[src/rtl/branch_stream_gen_if.sv]
// Record stream between the branch-outcome generator and the predictor under test.
// The generator (master) presents pc/taken under out_valid; the consumer (slave)
// returns out_ready and its prediction for the record currently on the bus.
interface branch_stream_gen_if;
    logic       out_valid;
    logic       out_ready;
    logic [7:0] out_pc;
    logic       out_taken;
    logic       pred_taken;

    modport master (
        output out_valid,
        output out_pc,
        output out_taken,
        input  out_ready,
        input  pred_taken
    );

    modport slave (
        input  out_valid,
        input  out_pc,
        input  out_taken,
        output out_ready,
        output pred_taken
    );
endinterface

[src/rtl/branch_stream_gen.sv]
// branch_stream_gen: deterministic (pc, taken) record source for predictor tests.
// Sites are visited round-robin; each site follows a fixed pattern chosen by its
// index mod 4 (loop, alternate, always-taken, LFSR random).
// Optional feature: define BSG_SCOREBOARD_EN to sample pred_taken on every
// accepted record and count mispredicts; otherwise mispredict_count is zero.
module branch_stream_gen #(
    parameter int          NUM_BR    = 4,
    parameter int          LOOP_TRIP = 8,
    parameter int          LENGTH    = 1024,
    parameter logic [7:0]  PC_BASE   = 8'h40,
    parameter int          PC_STRIDE = 4,
    parameter logic [15:0] LFSR_SEED = 16'hACE1
) (
    input  logic                 clk,
    input  logic                 reset,
    input  logic                 start,
    output logic                 busy,
    output logic                 done,
    output logic [31:0]          branch_count,
    output logic [31:0]          mispredict_count,
    branch_stream_gen_if.master  bus
);

    localparam logic [7:0]  LOOP_LAST = 8'(LOOP_TRIP - 1);
    localparam logic [31:0] LAST_REC  = 32'(LENGTH - 1);
    localparam logic [3:0]  SITE_LAST = 4'(NUM_BR - 1);
    localparam logic [15:0] LFSR_TAPS = 16'hB400;

    typedef enum logic [1:0] {
        S_IDLE = 2'd0,
        S_RUN  = 2'd1,
        S_DONE = 2'd2
    } state_t;

    state_t      state_q, state_d;
    logic [3:0]  site_q, site_d;
    logic [15:0] lfsr_q, lfsr_d;
    logic [31:0] branch_count_q, branch_count_d;

    logic        valid;
    logic        launch;
    logic        hs;
    logic        last_hs;
    logic        rec_taken;
    logic [7:0]  rec_pc;

    logic [NUM_BR-1:0] site_taken;
    logic [7:0]        site_pc [NUM_BR];

    // A run is launched only from IDLE; start elsewhere has no effect.
    assign launch  = (state_q == S_IDLE) && start;
    assign hs      = valid && bus.out_ready;
    assign last_hs = hs && (branch_count_q == LAST_REC);

    // FSM state register.
    always_ff @(posedge clk) begin
        if (reset) begin
            state_q <= S_IDLE;
        end else begin
            state_q <= state_d;
        end
    end

    // FSM next-state: run until the final record is accepted, then one DONE cycle.
    always_comb begin
        state_d = state_q;
        case (state_q)
            S_IDLE:  if (start)   state_d = S_RUN;
            S_RUN:   if (last_hs) state_d = S_DONE;
            S_DONE:               state_d = S_IDLE;
            default:              state_d = S_IDLE;
        endcase
    end

    // FSM outputs: status flags and the record-valid qualifier.
    always_comb begin
        busy  = 1'b0;
        done  = 1'b0;
        valid = 1'b0;
        case (state_q)
            S_RUN: begin
                busy  = 1'b1;
                valid = 1'b1;
            end
            S_DONE:  done = 1'b1;
            default: ;
        endcase
    end

    // Site index sequencer: advances round-robin on each accepted record.
    always_comb begin
        site_d = site_q;
        if (launch) begin
            site_d = 4'd0;
        end else if (hs) begin
            site_d = (site_q == SITE_LAST) ? 4'd0 : site_q + 4'd1;
        end
    end

    // Site index register.
    always_ff @(posedge clk) begin
        if (reset) begin
            site_q <= 4'd0;
        end else begin
            site_q <= site_d;
        end
    end

    // Galois LFSR next value: reseeded on launch, stepped only when a
    // random-pattern site (index mod 4 == 3) has its record accepted.
    always_comb begin
        lfsr_d = lfsr_q;
        if (launch) begin
            lfsr_d = LFSR_SEED;
        end else if (hs && (site_q[1:0] == 2'd3)) begin
            lfsr_d = {1'b0, lfsr_q[15:1]} ^ (lfsr_q[0] ? LFSR_TAPS : 16'h0000);
        end
    end

    // LFSR register.
    always_ff @(posedge clk) begin
        if (reset) begin
            lfsr_q <= LFSR_SEED;
        end else begin
            lfsr_q <= lfsr_d;
        end
    end

    // Per-site state and outcome; the pattern is fixed at elaboration by gi mod 4.
    for (genvar gi = 0; gi < NUM_BR; gi++) begin : g_site
        localparam logic [7:0] SITE_PC = 8'(int'(PC_BASE) + gi * PC_STRIDE);

        logic site_hs;

        assign site_pc[gi] = SITE_PC;
        assign site_hs     = hs && (site_q == 4'(gi));

        if ((gi % 4) == 0) begin : g_loop
            logic [7:0] loop_cnt_q, loop_cnt_d;

            // Loop counter: taken for the first LOOP_TRIP-1 visits, then not-taken and wrap.
            always_comb begin
                loop_cnt_d = loop_cnt_q;
                if (launch) begin
                    loop_cnt_d = 8'd0;
                end else if (site_hs) begin
                    loop_cnt_d = (loop_cnt_q == LOOP_LAST) ? 8'd0 : loop_cnt_q + 8'd1;
                end
            end

            // Loop counter register.
            always_ff @(posedge clk) begin
                if (reset) begin
                    loop_cnt_q <= 8'd0;
                end else begin
                    loop_cnt_q <= loop_cnt_d;
                end
            end

            assign site_taken[gi] = (loop_cnt_q != LOOP_LAST);
        end else if ((gi % 4) == 1) begin : g_alt
            logic alt_q, alt_d;

            // Alternate flag: clear means the next visit is taken; toggles per visit.
            always_comb begin
                alt_d = alt_q;
                if (launch) begin
                    alt_d = 1'b0;
                end else if (site_hs) begin
                    alt_d = ~alt_q;
                end
            end

            // Alternate flag register.
            always_ff @(posedge clk) begin
                if (reset) begin
                    alt_q <= 1'b0;
                end else begin
                    alt_q <= alt_d;
                end
            end

            assign site_taken[gi] = ~alt_q;
        end else if ((gi % 4) == 2) begin : g_always
            assign site_taken[gi] = 1'b1;
        end else begin : g_rand
            assign site_taken[gi] = lfsr_q[0];
        end
    end

    // Select the current site's record.
    always_comb begin
        rec_pc    = 8'h00;
        rec_taken = 1'b0;
        for (int i = 0; i < NUM_BR; i++) begin
            if (site_q == 4'(i)) begin
                rec_pc    = site_pc[i];
                rec_taken = site_taken[i];
            end
        end
    end

    // Record outputs read as zero whenever no record is being offered.
    assign bus.out_valid = valid;
    assign bus.out_pc    = valid ? rec_pc : 8'h00;
    assign bus.out_taken = valid & rec_taken;

    // Accepted-record counter: cleared on launch, held after the run for readout.
    always_comb begin
        branch_count_d = branch_count_q;
        if (launch) begin
            branch_count_d = 32'd0;
        end else if (hs) begin
            branch_count_d = branch_count_q + 32'd1;
        end
    end

    // Accepted-record counter register.
    always_ff @(posedge clk) begin
        if (reset) begin
            branch_count_q <= 32'd0;
        end else begin
            branch_count_q <= branch_count_d;
        end
    end

    assign branch_count = branch_count_q;

`ifdef BSG_SCOREBOARD_EN
    logic [31:0] mispredict_count_q, mispredict_count_d;

    // Mispredict counter: compares the consumer's prediction with the outcome on each accept.
    always_comb begin
        mispredict_count_d = mispredict_count_q;
        if (launch) begin
            mispredict_count_d = 32'd0;
        end else if (hs && (bus.pred_taken != rec_taken)) begin
            mispredict_count_d = mispredict_count_q + 32'd1;
        end
    end

    // Mispredict counter register.
    always_ff @(posedge clk) begin
        if (reset) begin
            mispredict_count_q <= 32'd0;
        end else begin
            mispredict_count_q <= mispredict_count_d;
        end
    end

    assign mispredict_count = mispredict_count_q;
`else
    assign mispredict_count = 32'd0;
`endif

endmodule

[src/flat_wrapper.sv]
// flat-port wrapper written by rule: the top's interface ports become plain ports
module branch_stream_gen_flat 
#(
    parameter int          NUM_BR    = 4,
    parameter int          LOOP_TRIP = 8,
    parameter int          LENGTH    = 1024,
    parameter logic [7:0]  PC_BASE   = 8'h40,
    parameter int          PC_STRIDE = 4,
    parameter logic [15:0] LFSR_SEED = 16'hACE1
)
  (clk, reset, start, busy, done, branch_count, mispredict_count, bus_out_valid, bus_out_pc, bus_out_taken, bus_out_ready, bus_pred_taken);
  branch_stream_gen_if bus_i ();
  input  logic clk;
  input  logic reset;
  input  logic start;
  output logic busy;
  output logic done;
  output logic [31:0] branch_count;
  output logic [31:0] mispredict_count;
  output wire logic [$bits(bus_i.out_valid)-1:0] bus_out_valid;
  output wire logic [$bits(bus_i.out_pc)-1:0] bus_out_pc;
  output wire logic [$bits(bus_i.out_taken)-1:0] bus_out_taken;
  input wire logic [$bits(bus_i.out_ready)-1:0] bus_out_ready;
  input wire logic [$bits(bus_i.pred_taken)-1:0] bus_pred_taken;
  assign bus_out_valid = bus_i.out_valid;
  assign bus_out_pc = bus_i.out_pc;
  assign bus_out_taken = bus_i.out_taken;
  assign bus_i.out_ready = bus_out_ready;
  assign bus_i.pred_taken = bus_pred_taken;
  branch_stream_gen #(.NUM_BR(NUM_BR), .LOOP_TRIP(LOOP_TRIP), .LENGTH(LENGTH), .PC_BASE(PC_BASE), .PC_STRIDE(PC_STRIDE), .LFSR_SEED(LFSR_SEED)) u_core (.clk(clk), .reset(reset), .start(start), .busy(busy), .done(done), .branch_count(branch_count), .mispredict_count(mispredict_count), .bus(bus_i));
endmodule
[config.mk]
export PLATFORM = asap7
export DESIGN_NAME = branch_stream_gen_flat
export DESIGN_NICKNAME = d
export VERILOG_FILES = /design/src/rtl/branch_stream_gen_if.sv /design/src/rtl/branch_stream_gen.sv /design/src/flat_wrapper.sv
export SDC_FILE = /design/constraint.sdc
export NUM_CORES = 1
export LEC_CHECK = 0
export ABC_AREA = 1
export ABC_CLOCK_PERIOD_IN_PS = 220
export BUFFER_PORTS_ARGS = -buffer_cell BUFx2_ASAP7_75t_R
export CELL_PAD_IN_SITES_DETAIL_PLACEMENT = 2
export CELL_PAD_IN_SITES_GLOBAL_PLACEMENT = 2
export CORE_MARGIN = 1
export CORE_UTILIZATION = 36
export CORNER = BC
export CTS_CLUSTER_DIAMETER = 8
export CTS_CLUSTER_SIZE = 40
export DETAILED_ROUTE_END_ITERATION = 6
export HOLD_SLACK_MARGIN = 2.0
export PLACE_DENSITY_LB_ADDON = 0.1
export SLEW_MARGIN = 20
export SYNTH_ARGS = -nofsm -noshare
export SYNTH_HDL_FRONTEND = slang
export SYNTH_SLANG_ARGS = --single-unit
[constraint.sdc]
# times in ps, capacitances in fF
create_clock -name clk -period 220 [get_ports clk]
set_input_delay 33 -clock clk [delete_from_list [all_inputs] [get_ports clk]]
set_output_delay 33 -clock clk [all_outputs]
set_load 3 [all_outputs]
Yosys cells after proc, flatten, opt, wreduce, memory -nomap -nowiden:

Index checks and enable logic that the tools add are counted.

* multiplexer cells: 17
* reduce and logical (&&, ||, !) cells: 10
* equality and inequality tests: 11
* bitwise gates (word level): 3
* divide/modulo/power cells: 0
* shift operators: 0
* magnitude comparators: 0
* add/sub/neg operators: 3
* $mul: 0

Operator list (number)
* $mux W7: 5
* $add A32 B1 Y32 const B: 1
* $eq A32 B10 Y1 const B: 1
* $mux W16: 1
* $xor A15 B16 Y16: 1
* $add A8 B1 Y8 const B: 1
* $eq A4 B2 Y1 const B: 2
* $eq A8 B3 Y1 const B: 1
* $mux W8: 1
* $ne A8 B3 Y1 const B: 1
* $logic_and A1 B1 Y1: 6
* $mux W1: 6
* $add A4 B1 Y4 const B: 1
* $eq A2 B2 Y1 const B: 2
* $eq A4 B1 Y1 const B: 1
* $logic_not A4 Y1: 1
* $mux W2: 2
* $mux W4: 1
* $pmux W2 S2: 1
* $eq A2 B1 Y1 const B: 1
* $logic_not A2 Y1: 1
* $ne A2 B1 Y1 const B: 1
* $ne A2 B2 Y1 const B: 1
* $reduce_and A2 Y1: 1
* 3 further kinds: 3

* input bits: 5
* output and inout port bits: 76
* bits in latches: 0
* memory bits (read-only): 0
* bits in writable memories: 0
* memories kept: 0
* bits in registers: 63

Logic depth before layout (Yosys ltp):

Gate-level depths: netlist of run 1.

* word-level depth: 6
* depth in mapped cells: 10

Least setup slack after synthesis of run 1:

No wires, ideal clock.

* path type: flip-flop to flip-flop
* from: register u_core.state_q[1]
* to: register u_core.branch_count_q[22], in the netlist u_core.branch_count[22]
* cell stages (with the launch flop): 9
* clock period less this slack: 188.5 ps
* slack: 31.5 ps
* arrival: 173.2 ps
* path through: DFFHQNx1 > NAND2x2 > NOR2x2 > BUFx12f > NAND2x2 > NOR2x2 > NAND3x1 > OAI21x1 > NOR2x2

* word-level cells in the longest chain between the ends: 3

Ends and longest elaborated chain
* from (decl): RTL line branch_stream_gen.sv:35 `state_t state_q, state_d;`
* from (signal assigned): RTL line branch_stream_gen.sv:60 `state_q <= state_d;`
* $eq A2 B1 Y1 or $logic_not A2 Y1 (tied branches): RTL line branch_stream_gen.sv:80, branch_stream_gen.sv:51
* $mux W1 or $logic_and A1 B1 Y1 (tied branches): RTL line branch_stream_gen.sv:80, branch_stream_gen.sv:51
* $logic_and A1 B1 Y1 or $reduce_or A2 Y1 (tied branches)
* to (signal assigned): RTL line branch_stream_gen.sv:223 `branch_count_q <= branch_count_d;`
* to (decl): RTL line branch_stream_gen.sv:38 `logic [31:0] branch_count_q, branch_count_d;`

Several ways; a longest one is shown, not always the timed one.
A chain may end at the register's enable or synchronous reset.

Worst setup path in the final report of run 1:

* from: register u_core.state_q[0]
* to: output bus_out_taken

* word-level cells in the longest chain between the ends: 3

Ends and longest elaborated chain
* $eq A2 B1 Y1: RTL line branch_stream_gen.sv:80 `case (state_q)`
* $mux W1: RTL line branch_stream_gen.sv:80
* $and A1 B1 Y1: RTL line branch_stream_gen.sv:206 `assign bus.out_taken = valid & rec_taken;`
* to (decl): RTL line flat_wrapper.sv:22 `output wire logic [$bits(bus_i.out_taken)-1:0] bus_out_taken;`

No other way between the ends.

==> flow_summary.toml, run 1 <==
[die]
fp.dieW_um = 14.7
initial_core_util = 0.370
core_um2 = 157
dieHeight_um = 14.7
rows = 46
io_pins = 81
die_area_um2 = 216

[worst_setup_path]
critical_path_class = "reg -> out"
path_cells = "INVx4 > NAND2x2 > NOR2x2 > OA31x2 > OA211x2 > BUFx6f"
crit_fanout = 4
endpoint_kind = "primary output"
cp.arrival_ps = 185
critPathMaxStageDelay_ps = 48
slowest_stage = "DFFHQNx1"
cp-start-kind = "flop"
critPathRequiredTime_ps = 187

[place]
place.port_buffers = 42
place_ws_ps = 11.5
dpl.cell_count = 615
dp_hpwl_um = 934
place.gp.congestion = 0.534

[clock_network]
ctsRootBufferMaster = "BUFx4"
cts_tree = "done"
numClockSinks = 63
cts_max_level = 3
clk_pin_slew_ps = 16
clock_path_buffers = 2
cts_buffers = 9
clk_latency_ps = 47

[yosys]
synth_area_per_cell_um2 = 0.119
ys_types = 35
ys_ff_latch = 63
seq_area_frac_synth = 0.316
syn_area_um2 = 58.1
synth_cells = 489
yosys_warnings = 1

[hold_path]
hold_class = "in -> reg"

[routing]
wirelength_m2_um = 481
top_layer_used = "M5"
m3_length_um = 590
vias = 3838
drc = 0
antenna_left = 0
wl_um = 1190
firstDrtPassIters = 2
wl_m4_um = 69
drt-initial-drc-count = 38
wire_per_inst_um = 1.86
via_per_inst = 6.00

[outcome]
status = "complete, no violations"

[sta]
fin_ws_ps = 2.08
max-slew-margin-rel = 0.825
clock.fmax_mhz = 4590
finalSetupViolCount = 0
min_period_ps = 218
finalCritPeriodShare = 0.991
grt_setup_unrepaired = "yes"
hold_viol_final = 0
worst_pin_slew_ps = 56.0
finClkSkew_ps = 3.33
slew_viol_final = 0

[grt]
grt.total_usage = 0.0705
grt_pass1_wl_um = 1890
gr-total-overflow = 0
grt_max_degree = 28
grt_pass1_vias = 3970

[pwr]
vdd_drop_max_mv = 3.98
fin_total_pwr_mw = 0.928
leakage_nw = 38.8
power_density_nw_per_um2 = 14200

[layout]
drive_above_1_share = 0.307
nNetsFinal = 549
antenna_cells = 0
finalNonFillerCells = 640
final_common_cell = "INVx1"
layout_common_cells = "INVx1, NOR2x1, DFFHQNx1"
syn_to_final_growth_pct = 12.2
final_util = 0.416

[run]
max-cap-violations = 0
routing by layer:
layer,global-route usage,vias up
M1,-,1571
M2,0.146,2092
M3,0.146,113
M4,0.0287,62
M5,0.0213,0
M6,0,0
M7,0,-
logic make-up (layout without fill, tap and decap cells):
group,Yosys count,count (layout),share of synthesized area
compound gates,84,84,0.162
xor+xnor,4,4,0.0110
buf+inv,127,150,0.135
flops,63,63,0.316
other cells,1,37,0.000752
simple gates,210,210,0.375
stage by stage:
step | instance area (µm²) | hold WS [ps] | setup TNS, ps
final | 65.2 | 7.20 | 0
after global routing | 65.2 | 3.72 | -6.47
after CTS | 65.2 | 4.98 | -1.94
after detailed placement | 62.1 | 35.9 | 0
after global placement | 62.1 | 35.0 | 0
after floorplan | 59.7 | 28.9 | 0
synth_stat cells (all sizes together):
library cell / n / area [µm²]
NOR2: 83 / 8.25
INV: 72 / 3.32
DFFHQN: 63 / 18.4
NAND2: 58 / 5.60
BUF: 55 / 4.53
OAI21: 27 / 3.15
AND2: 21 / 2.01
AO21: 18 / 1.59
OA21: 15 / 1.53
AOI21: 12 / 1.40
AND3: 11 / 0.962
AND4: 10 / 1.02
NAND3: 10 / 1.74
NOR3: 9 / 1.44
OA211: 8 / 0.933
OR2: 3 / 0.262
OR4: 3 / 0.306
XOR2: 3 / 0.481
AOI211: 2 / 0.350
OA31: 2 / 0.437
AND5: 1 / 0.117
OR5: 1 / 0.117
TIELO: 1 / 0.0437
XNOR2: 1 / 0.160
worst max-delay path: cells and delay by family (launching register included):
family / cells / cell delay [ps]
AND/OR/NAND/NOR: 2 / 21
buffers and inverters: 2 / 22
AO/OA/AOI/OAI: 2 / 46
flip-flops: 1 / 48
where the power goes:
part | internal, mW | total (mW) | switching (mW)
logic | 0.0302 | 0.0946 | 0.0643
registers | 0.433 | 0.436 | 0.00287
clock network | 0.232 | 0.398 | 0.165
sequential cells by signal, indices dropped and copies added (netlist names):
name,count
u_core.state_q,2
u_core.site_q,4
u_core.g_site.g_alt.alt_q,1
u_core.lfsr_q,16
u_core.g_site.g_loop.loop_cnt_q,8
u_core.branch_count,32
layout make-up:
| type | count | area, µm² |
|---|---|---|
| clock buffer | 14 | 1.97 |
| clock inverter | 1 | 0.0729 |
| fill | 1074 | 91.7 |
| inverter | 72 | 3.32 |
| multi-input combinational | 298 | 32.0 |
| sequential | 63 | 18.4 |
| tap | 92 | 2.68 |
| tie | 37 | 1.62 |
| timing repair buffer | 63 | 5.19 |
final timing paths:
check	slack, ps	end	startpoint	depth (start not counted)
setup reg to reg	14	u_core.lfsr_q[10]	u_core.state_q[0]	8
hold / removal	7	u_core.state_q[0]	reset	3
setup / recovery	2	bus_out_taken	u_core.state_q[0]	6
hold reg to reg	34	u_core.lfsr_q[8]	u_core.lfsr_q[9]	1
repair_timing:
action                                  in CTS  in global routing
pin swaps                                    3                  1
setup buffers                                8                  1
gates resized for setup                      7                  0
cloned                                       0                  0
endpoints found under the setup margin       1                  1
endpoints found under the hold margin        1                  0
hold buffers                                 1                  0
Power figures use the tool's default switching activity.
==> inputs of run 2 (changes only) <==
- PLACE_DENSITY_LB_ADDON: 0.1 -> 0.12
==> run 2 against run 1 <==
Against the previous run:
- clock skew increased by 0.21 ps
- critical path type unchanged
- cell count stayed put
- critical endpoint unchanged
- worst setup slack got worse by 0.97 ps
- non-clock buffer count down 1
==> flow_summary.toml, run 2 (same netlist as run 1, synthesis figures left out) <==
[worst_setup_path]
r2r-end = "u_core.lfsr_q[4]"
reg2reg_depth = 8
critical_path_class = "reg -> out"
cp-start-kind = "flop"
cp.arrival_ps = 186
r2r-start = "u_core.state_q[0]"
endpoint_kind = "primary output"
endpoint = "bus_out_taken"
crit_fanout = 2
rrSetupSlack_ps = 13
critPathRequiredTime_ps = 187
crit_start = "u_core.site_q[3]"

[clock_network]
cts_buffers = 9
clock_path_buffers = 2
cts_max_level = 3
cts_tree = "done"
ctsRootBufferMaster = "BUFx4"
clk_latency_ps = 48
numClockSinks = 63
clk_pin_slew_ps = 20

[sta]
finalSetupViolCount = 0
worst_pin_slew_ps = 51.5
max-slew-margin-rel = 0.839
clock.fmax_mhz = 4570
finalCritPeriodShare = 0.995
grt_setup_unrepaired = "yes"
fin_ws_ps = 1.11
hold_viol_final = 0
whs_ps = 6.69
min_period_ps = 219
finClkSkew_ps = 3.54
slew_viol_final = 0

[pwr]
power_density_nw_per_um2 = 15100
leakage_nw = 39.0
fin_total_pwr_mw = 0.995
vdd_drop_max_mv = 5.45

[die]
dieHeight_um = 14.7
io_pins = 81
rows = 46
initial_core_util = 0.370
fp.dieW_um = 14.7
die_area_um2 = 216
core_um2 = 157

[layout]
nNetsFinal = 548
fill_cells = 1016
antenna_cells = 0
drive_above_1_share = 0.303
largest_reg_flops = 32
final_common_cell = "INVx1"
syn_to_final_growth_pct = 13.8
layout_common_cells = "INVx1, NOR2x1, DFFHQNx1"

[routing]
drc = 0
wl_um = 1200
drt-initial-drc-count = 38
via_per_inst = 5.96
firstDrtPassIters = 2
antenna_left = 0
vias = 3816
wire_per_inst_um = 1.88

[place]
dp_hpwl_um = 945
place.port_buffers = 42
place_ws_ps = 13.0
place.gp.congestion = 0.528

[grt]
gr-total-overflow = 0
grt_max_degree = 44
grt_pass1_wl_um = 1930
grt.total_usage = 0.0714
grt_pass1_vias = 4038

[run]
max-cap-violations = 0

[hold_path]
whs_path_depth = 3
hold_class = "in -> reg"

[outcome]
status = "complete, no violations"
run 2: worst min-delay path by stage:
stage                           startpoint           endpoint  slack [ps]
final                                reset  u_core.state_q[0]           7
after global routing                 reset  u_core.state_q[0]           4
after CTS                            reset  u_core.state_q[0]           4
after detailed placement  u_core.lfsr_q[2]   u_core.lfsr_q[1]          36
after global placement    u_core.lfsr_q[9]   u_core.lfsr_q[8]          35
after floorplan                      reset  u_core.state_q[0]          29
run 2: metal layers:
layer / vias up / wire length (µm) / GRT usage
M2: 2073 / 495 / 0.152
M6: 0 / 0 / 0
M5: 0 / 57 / 0.0279
M7: - / 0 / 0
M4: 60 / 57 / 0.0194
M1: 1570 / - / -
M3: 113 / 592 / 0.148
run 2: metrics by stage:
step	utilization	std cells	TNS (ps)	instance area, µm²
final	0.421	640	0	66.1
after global routing	0.421	640	-6.20	66.1
after CTS	0.421	639	-0.188	66.0
after detailed placement	0.396	613	0	62.1
after global placement	0.396	613	0	62.1
after floorplan	-	525	0	59.7
run 2: power by group:
| group | total (mW) | leakage, nW | internal, mW | switching, mW |
|---|---|---|---|---|
| Sequential | 0.435 | 10.1 | 0.432 | 0.00290 |
| Combinational | 0.0966 | 26.8 | 0.0323 | 0.0643 |
| Clock | 0.464 | 2.18 | 0.265 | 0.199 |
run 2: worst max-delay path, cell delays in order, from the launching register on:
cell	delay [ps]
DFFHQNx1	47
NAND2x2	12
BUFx3	16
OR4x1	21
OA211x2	27
BUFx6f	14
run 2: repair_timing:
action	CTS	global route
setup buffers	9	1
gates cloned	0	0
gates resized for setup	5	0
endpoints found under the hold margin	1	0
hold buffers	1	0
setup endpoints to repair	1	1
pin swaps	2	2
run 2: cell type report:
cell class,instances,area [µm²],area share
flip-flops and latches,63,18.4,0.278
clock inverters,4,0.846,0.0128
tie cells,37,1.62,0.0245
well taps,92,2.68,0.0406
inverters,72,3.32,0.0503
clock buffers,12,2.03,0.0306
multi-input cells,298,32.0,0.483
repair buffers,62,5.28,0.0798
==> inputs of run 3 (changes only) <==
--- a/constraint.sdc
+++ b/constraint.sdc
@@ -4,2 +4,2 @@
 set_output_delay 33 -clock clk [all_outputs]
-set_load 3 [all_outputs]
+set_load 5 [all_outputs]
==> run 3 against run 2 <==
Against the previous run:
- critical path depth increased by 1
- clock skew decreased by 0.87 ps
- utilization decreased by 0.59 points
- via count increased by 1.5%
- first-iteration DRC count unchanged
- total power decreased by 6.2%
- sequential share of layout area increased by 0.40 points
- sequential cell count unchanged
- cell count increased by 0.47%
- worst setup slack got worse by 0.51 ps
- highest routed layer unchanged
==> flow_summary.toml, run 3 (same netlist as run 1, synthesis figures left out) <==
[worst_setup_path]
critPathRequiredTime_ps = 187
slowest_stage = "DFFHQNx1"
rrSetupSlack_ps = 11
crit_start = "u_core.state_q[0]"
reg2reg_depth = 10
crit_fanout = 2
r2r-end = "u_core.g_site[0].g_loop.loop_cnt_q[7]"
critPathMaxStageDelay_ps = 48
cp.arrival_ps = 186
critPathTopFamily = "flip-flops"
critical_path_class = "reg -> out"
endpoint_kind = "primary output"
cp-start-kind = "flop"
worst-path-buf-inv = 2
r2r-start = "u_core.state_q[0]"
path_cells = "INVx4 > NAND2x2 > NOR2x2 > OA31x2 > OA211x2 > BUFx6f"

[hold_path]
whs_path_depth = 3
min_to = "u_core.state_q[0]"
worst_hold_startpoint = "reset"
hold_class = "in -> reg"

[die]
dieHeight_um = 14.7
fp.dieW_um = 14.7
core_um2 = 157
io_pins = 81
initial_core_util = 0.370
rows = 46
die_area_um2 = 216

[pwr]
power_density_nw_per_um2 = 14300
p_clk_frac = 0.417
swShare = 0.275
fin_total_pwr_mw = 0.934
switchingPower_mw = 0.257
vdd_drop_max_mv = 3.73
seq_power_share = 0.467
p_comb_frac = 0.116
p_int_mw = 0.677
leakage_nw = 38.5

[sta]
hold_viol_final = 0
max-slew-margin-rel = 0.779
finalSetupViolCount = 0
slew_viol_final = 0
finalCritPeriodShare = 0.997
fin_ws_ps = 0.599
min_period_ps = 219
finClkSkew_ps = 2.67
grt_setup_unrepaired = "yes"
worst_pin_slew_ps = 70.8
clock.fmax_mhz = 4560
whs_ps = 8.26

[grt]
grt.total_usage = 0.0713
grt_pass1_vias = 4064
gr-total-overflow = 0
grt_pass1_wl_um = 1930
grt_max_degree = 23

[place]
place.gp.congestion = 0.535
dp_hpwl_um = 942
place_ws_ps = 14.8
place.port_buffers = 42

[clock_network]
cts_max_level = 3
cts_buffers = 9
numClockSinks = 63
ctsRootBufferMaster = "BUFx4"
clk_latency_ps = 47
clock_path_buffers = 2
cts_tree = "done"
clk_pin_slew_ps = 17

[layout]
antenna_cells = 0
drive_above_1_share = 0.305
final_util = 0.415
multi_input_area_um2 = 31.9
largest_reg_flops = 32
syn_to_final_growth_pct = 12.2
fill_cells = 1034
nNetsFinal = 551
seqCellArea_um2 = 18.4
layout_common_cells = "INVx1, NOR2x1, DFFHQNx1"
final_common_cell = "INVx1"

[run]
max-cap-violations = 0

[routing]
vias = 3875
firstDrtPassIters = 3
wl_um = 1210
drc = 0
via_per_inst = 6.03
antenna_left = 0
wire_per_inst_um = 1.88
drt-initial-drc-count = 38

[outcome]
status = "complete, no violations"
==> run 3: cell types whose count changed in the layout (fill, tap and decap cells not counted), sizes merged <==
cell	before	now
INV	74	75
BUF	74	78
CKINVDC	2	0
==> run 3: power by group through the flow <==
stage,clock network (mW),logic (mW),registers (mW)
after floorplan,0,0.104,0.452
after global placement,0,0.0996,0.452
after detailed placement,0,0.100,0.452
after CTS,0.396,0.107,0.436
after global routing,0.409,0.113,0.435
final,0.390,0.108,0.436
==> run 3: final cells by class <==
type                    count  area share
well taps                  92      0.0411
clock inverters             3     0.00380
repair buffers             65      0.0805
flip-flops and latches     63       0.282
inverters                  72      0.0510
clock buffers              13      0.0273
tie cells                  37      0.0248
multi-input cells         298       0.489
==> run 3: through the flow <==
step	TNS [ps]	area, µm²	cells
after global placement	0	61.9	614
after CTS	-2.15	64.9	640
final	0	65.2	643
after detailed placement	0	61.9	614
after global routing	-6.61	65.2	643
after floorplan	0	59.7	525
==> run 3: worst max-delay path by stage <==
stage          cells after the start  slack, ps                to
6_report                           6        0.6     bus_out_taken
5_1_grt                            6         -7     bus_out_taken
4_1_cts                            6         -2     bus_out_taken
2_1_floorplan                      4         23     bus_out_taken
3_3_place_gp                       6         17  u_core.lfsr_q[3]
3_5_place_dp                       6         15  u_core.lfsr_q[3]
==> run 3: timing repair <==
item / in CTS / in global routing
pin swaps: 2 / 2
setup buffers: 9 / 3
resized for setup: 5 / 0
endpoints found under the setup margin: 3 / 1
hold buffers: 1 / 0
cloned: 0 / 0
endpoints found under the hold margin: 1 / 0
==> run 3: worst register-to-register path, stage delays in order (launching register included) <==
cell,delay [ps]
DFFHQNx1,48
INVx4,9
NAND2x2,11
BUFx3,15
BUFx3,15
NOR2x2,19
NAND2x2,25
NOR3x1,21
NAND3x1,21
AND2x2,18
NOR2x1,8
==> run 3: routing by layer <==
layer / part of all wire / global-route usage / up-vias / wire [µm]
M7: 0 / 0 / - / 0
M6: 0 / 0 / 0 / 0
M5: 0.050 / 0.0308 / 0 / 60
M4: 0.055 / 0.0199 / 63 / 67
M3: 0.50 / 0.148 / 117 / 601
M2: 0.40 / 0.148 / 2119 / 480
M1: - / - / 1576 / -
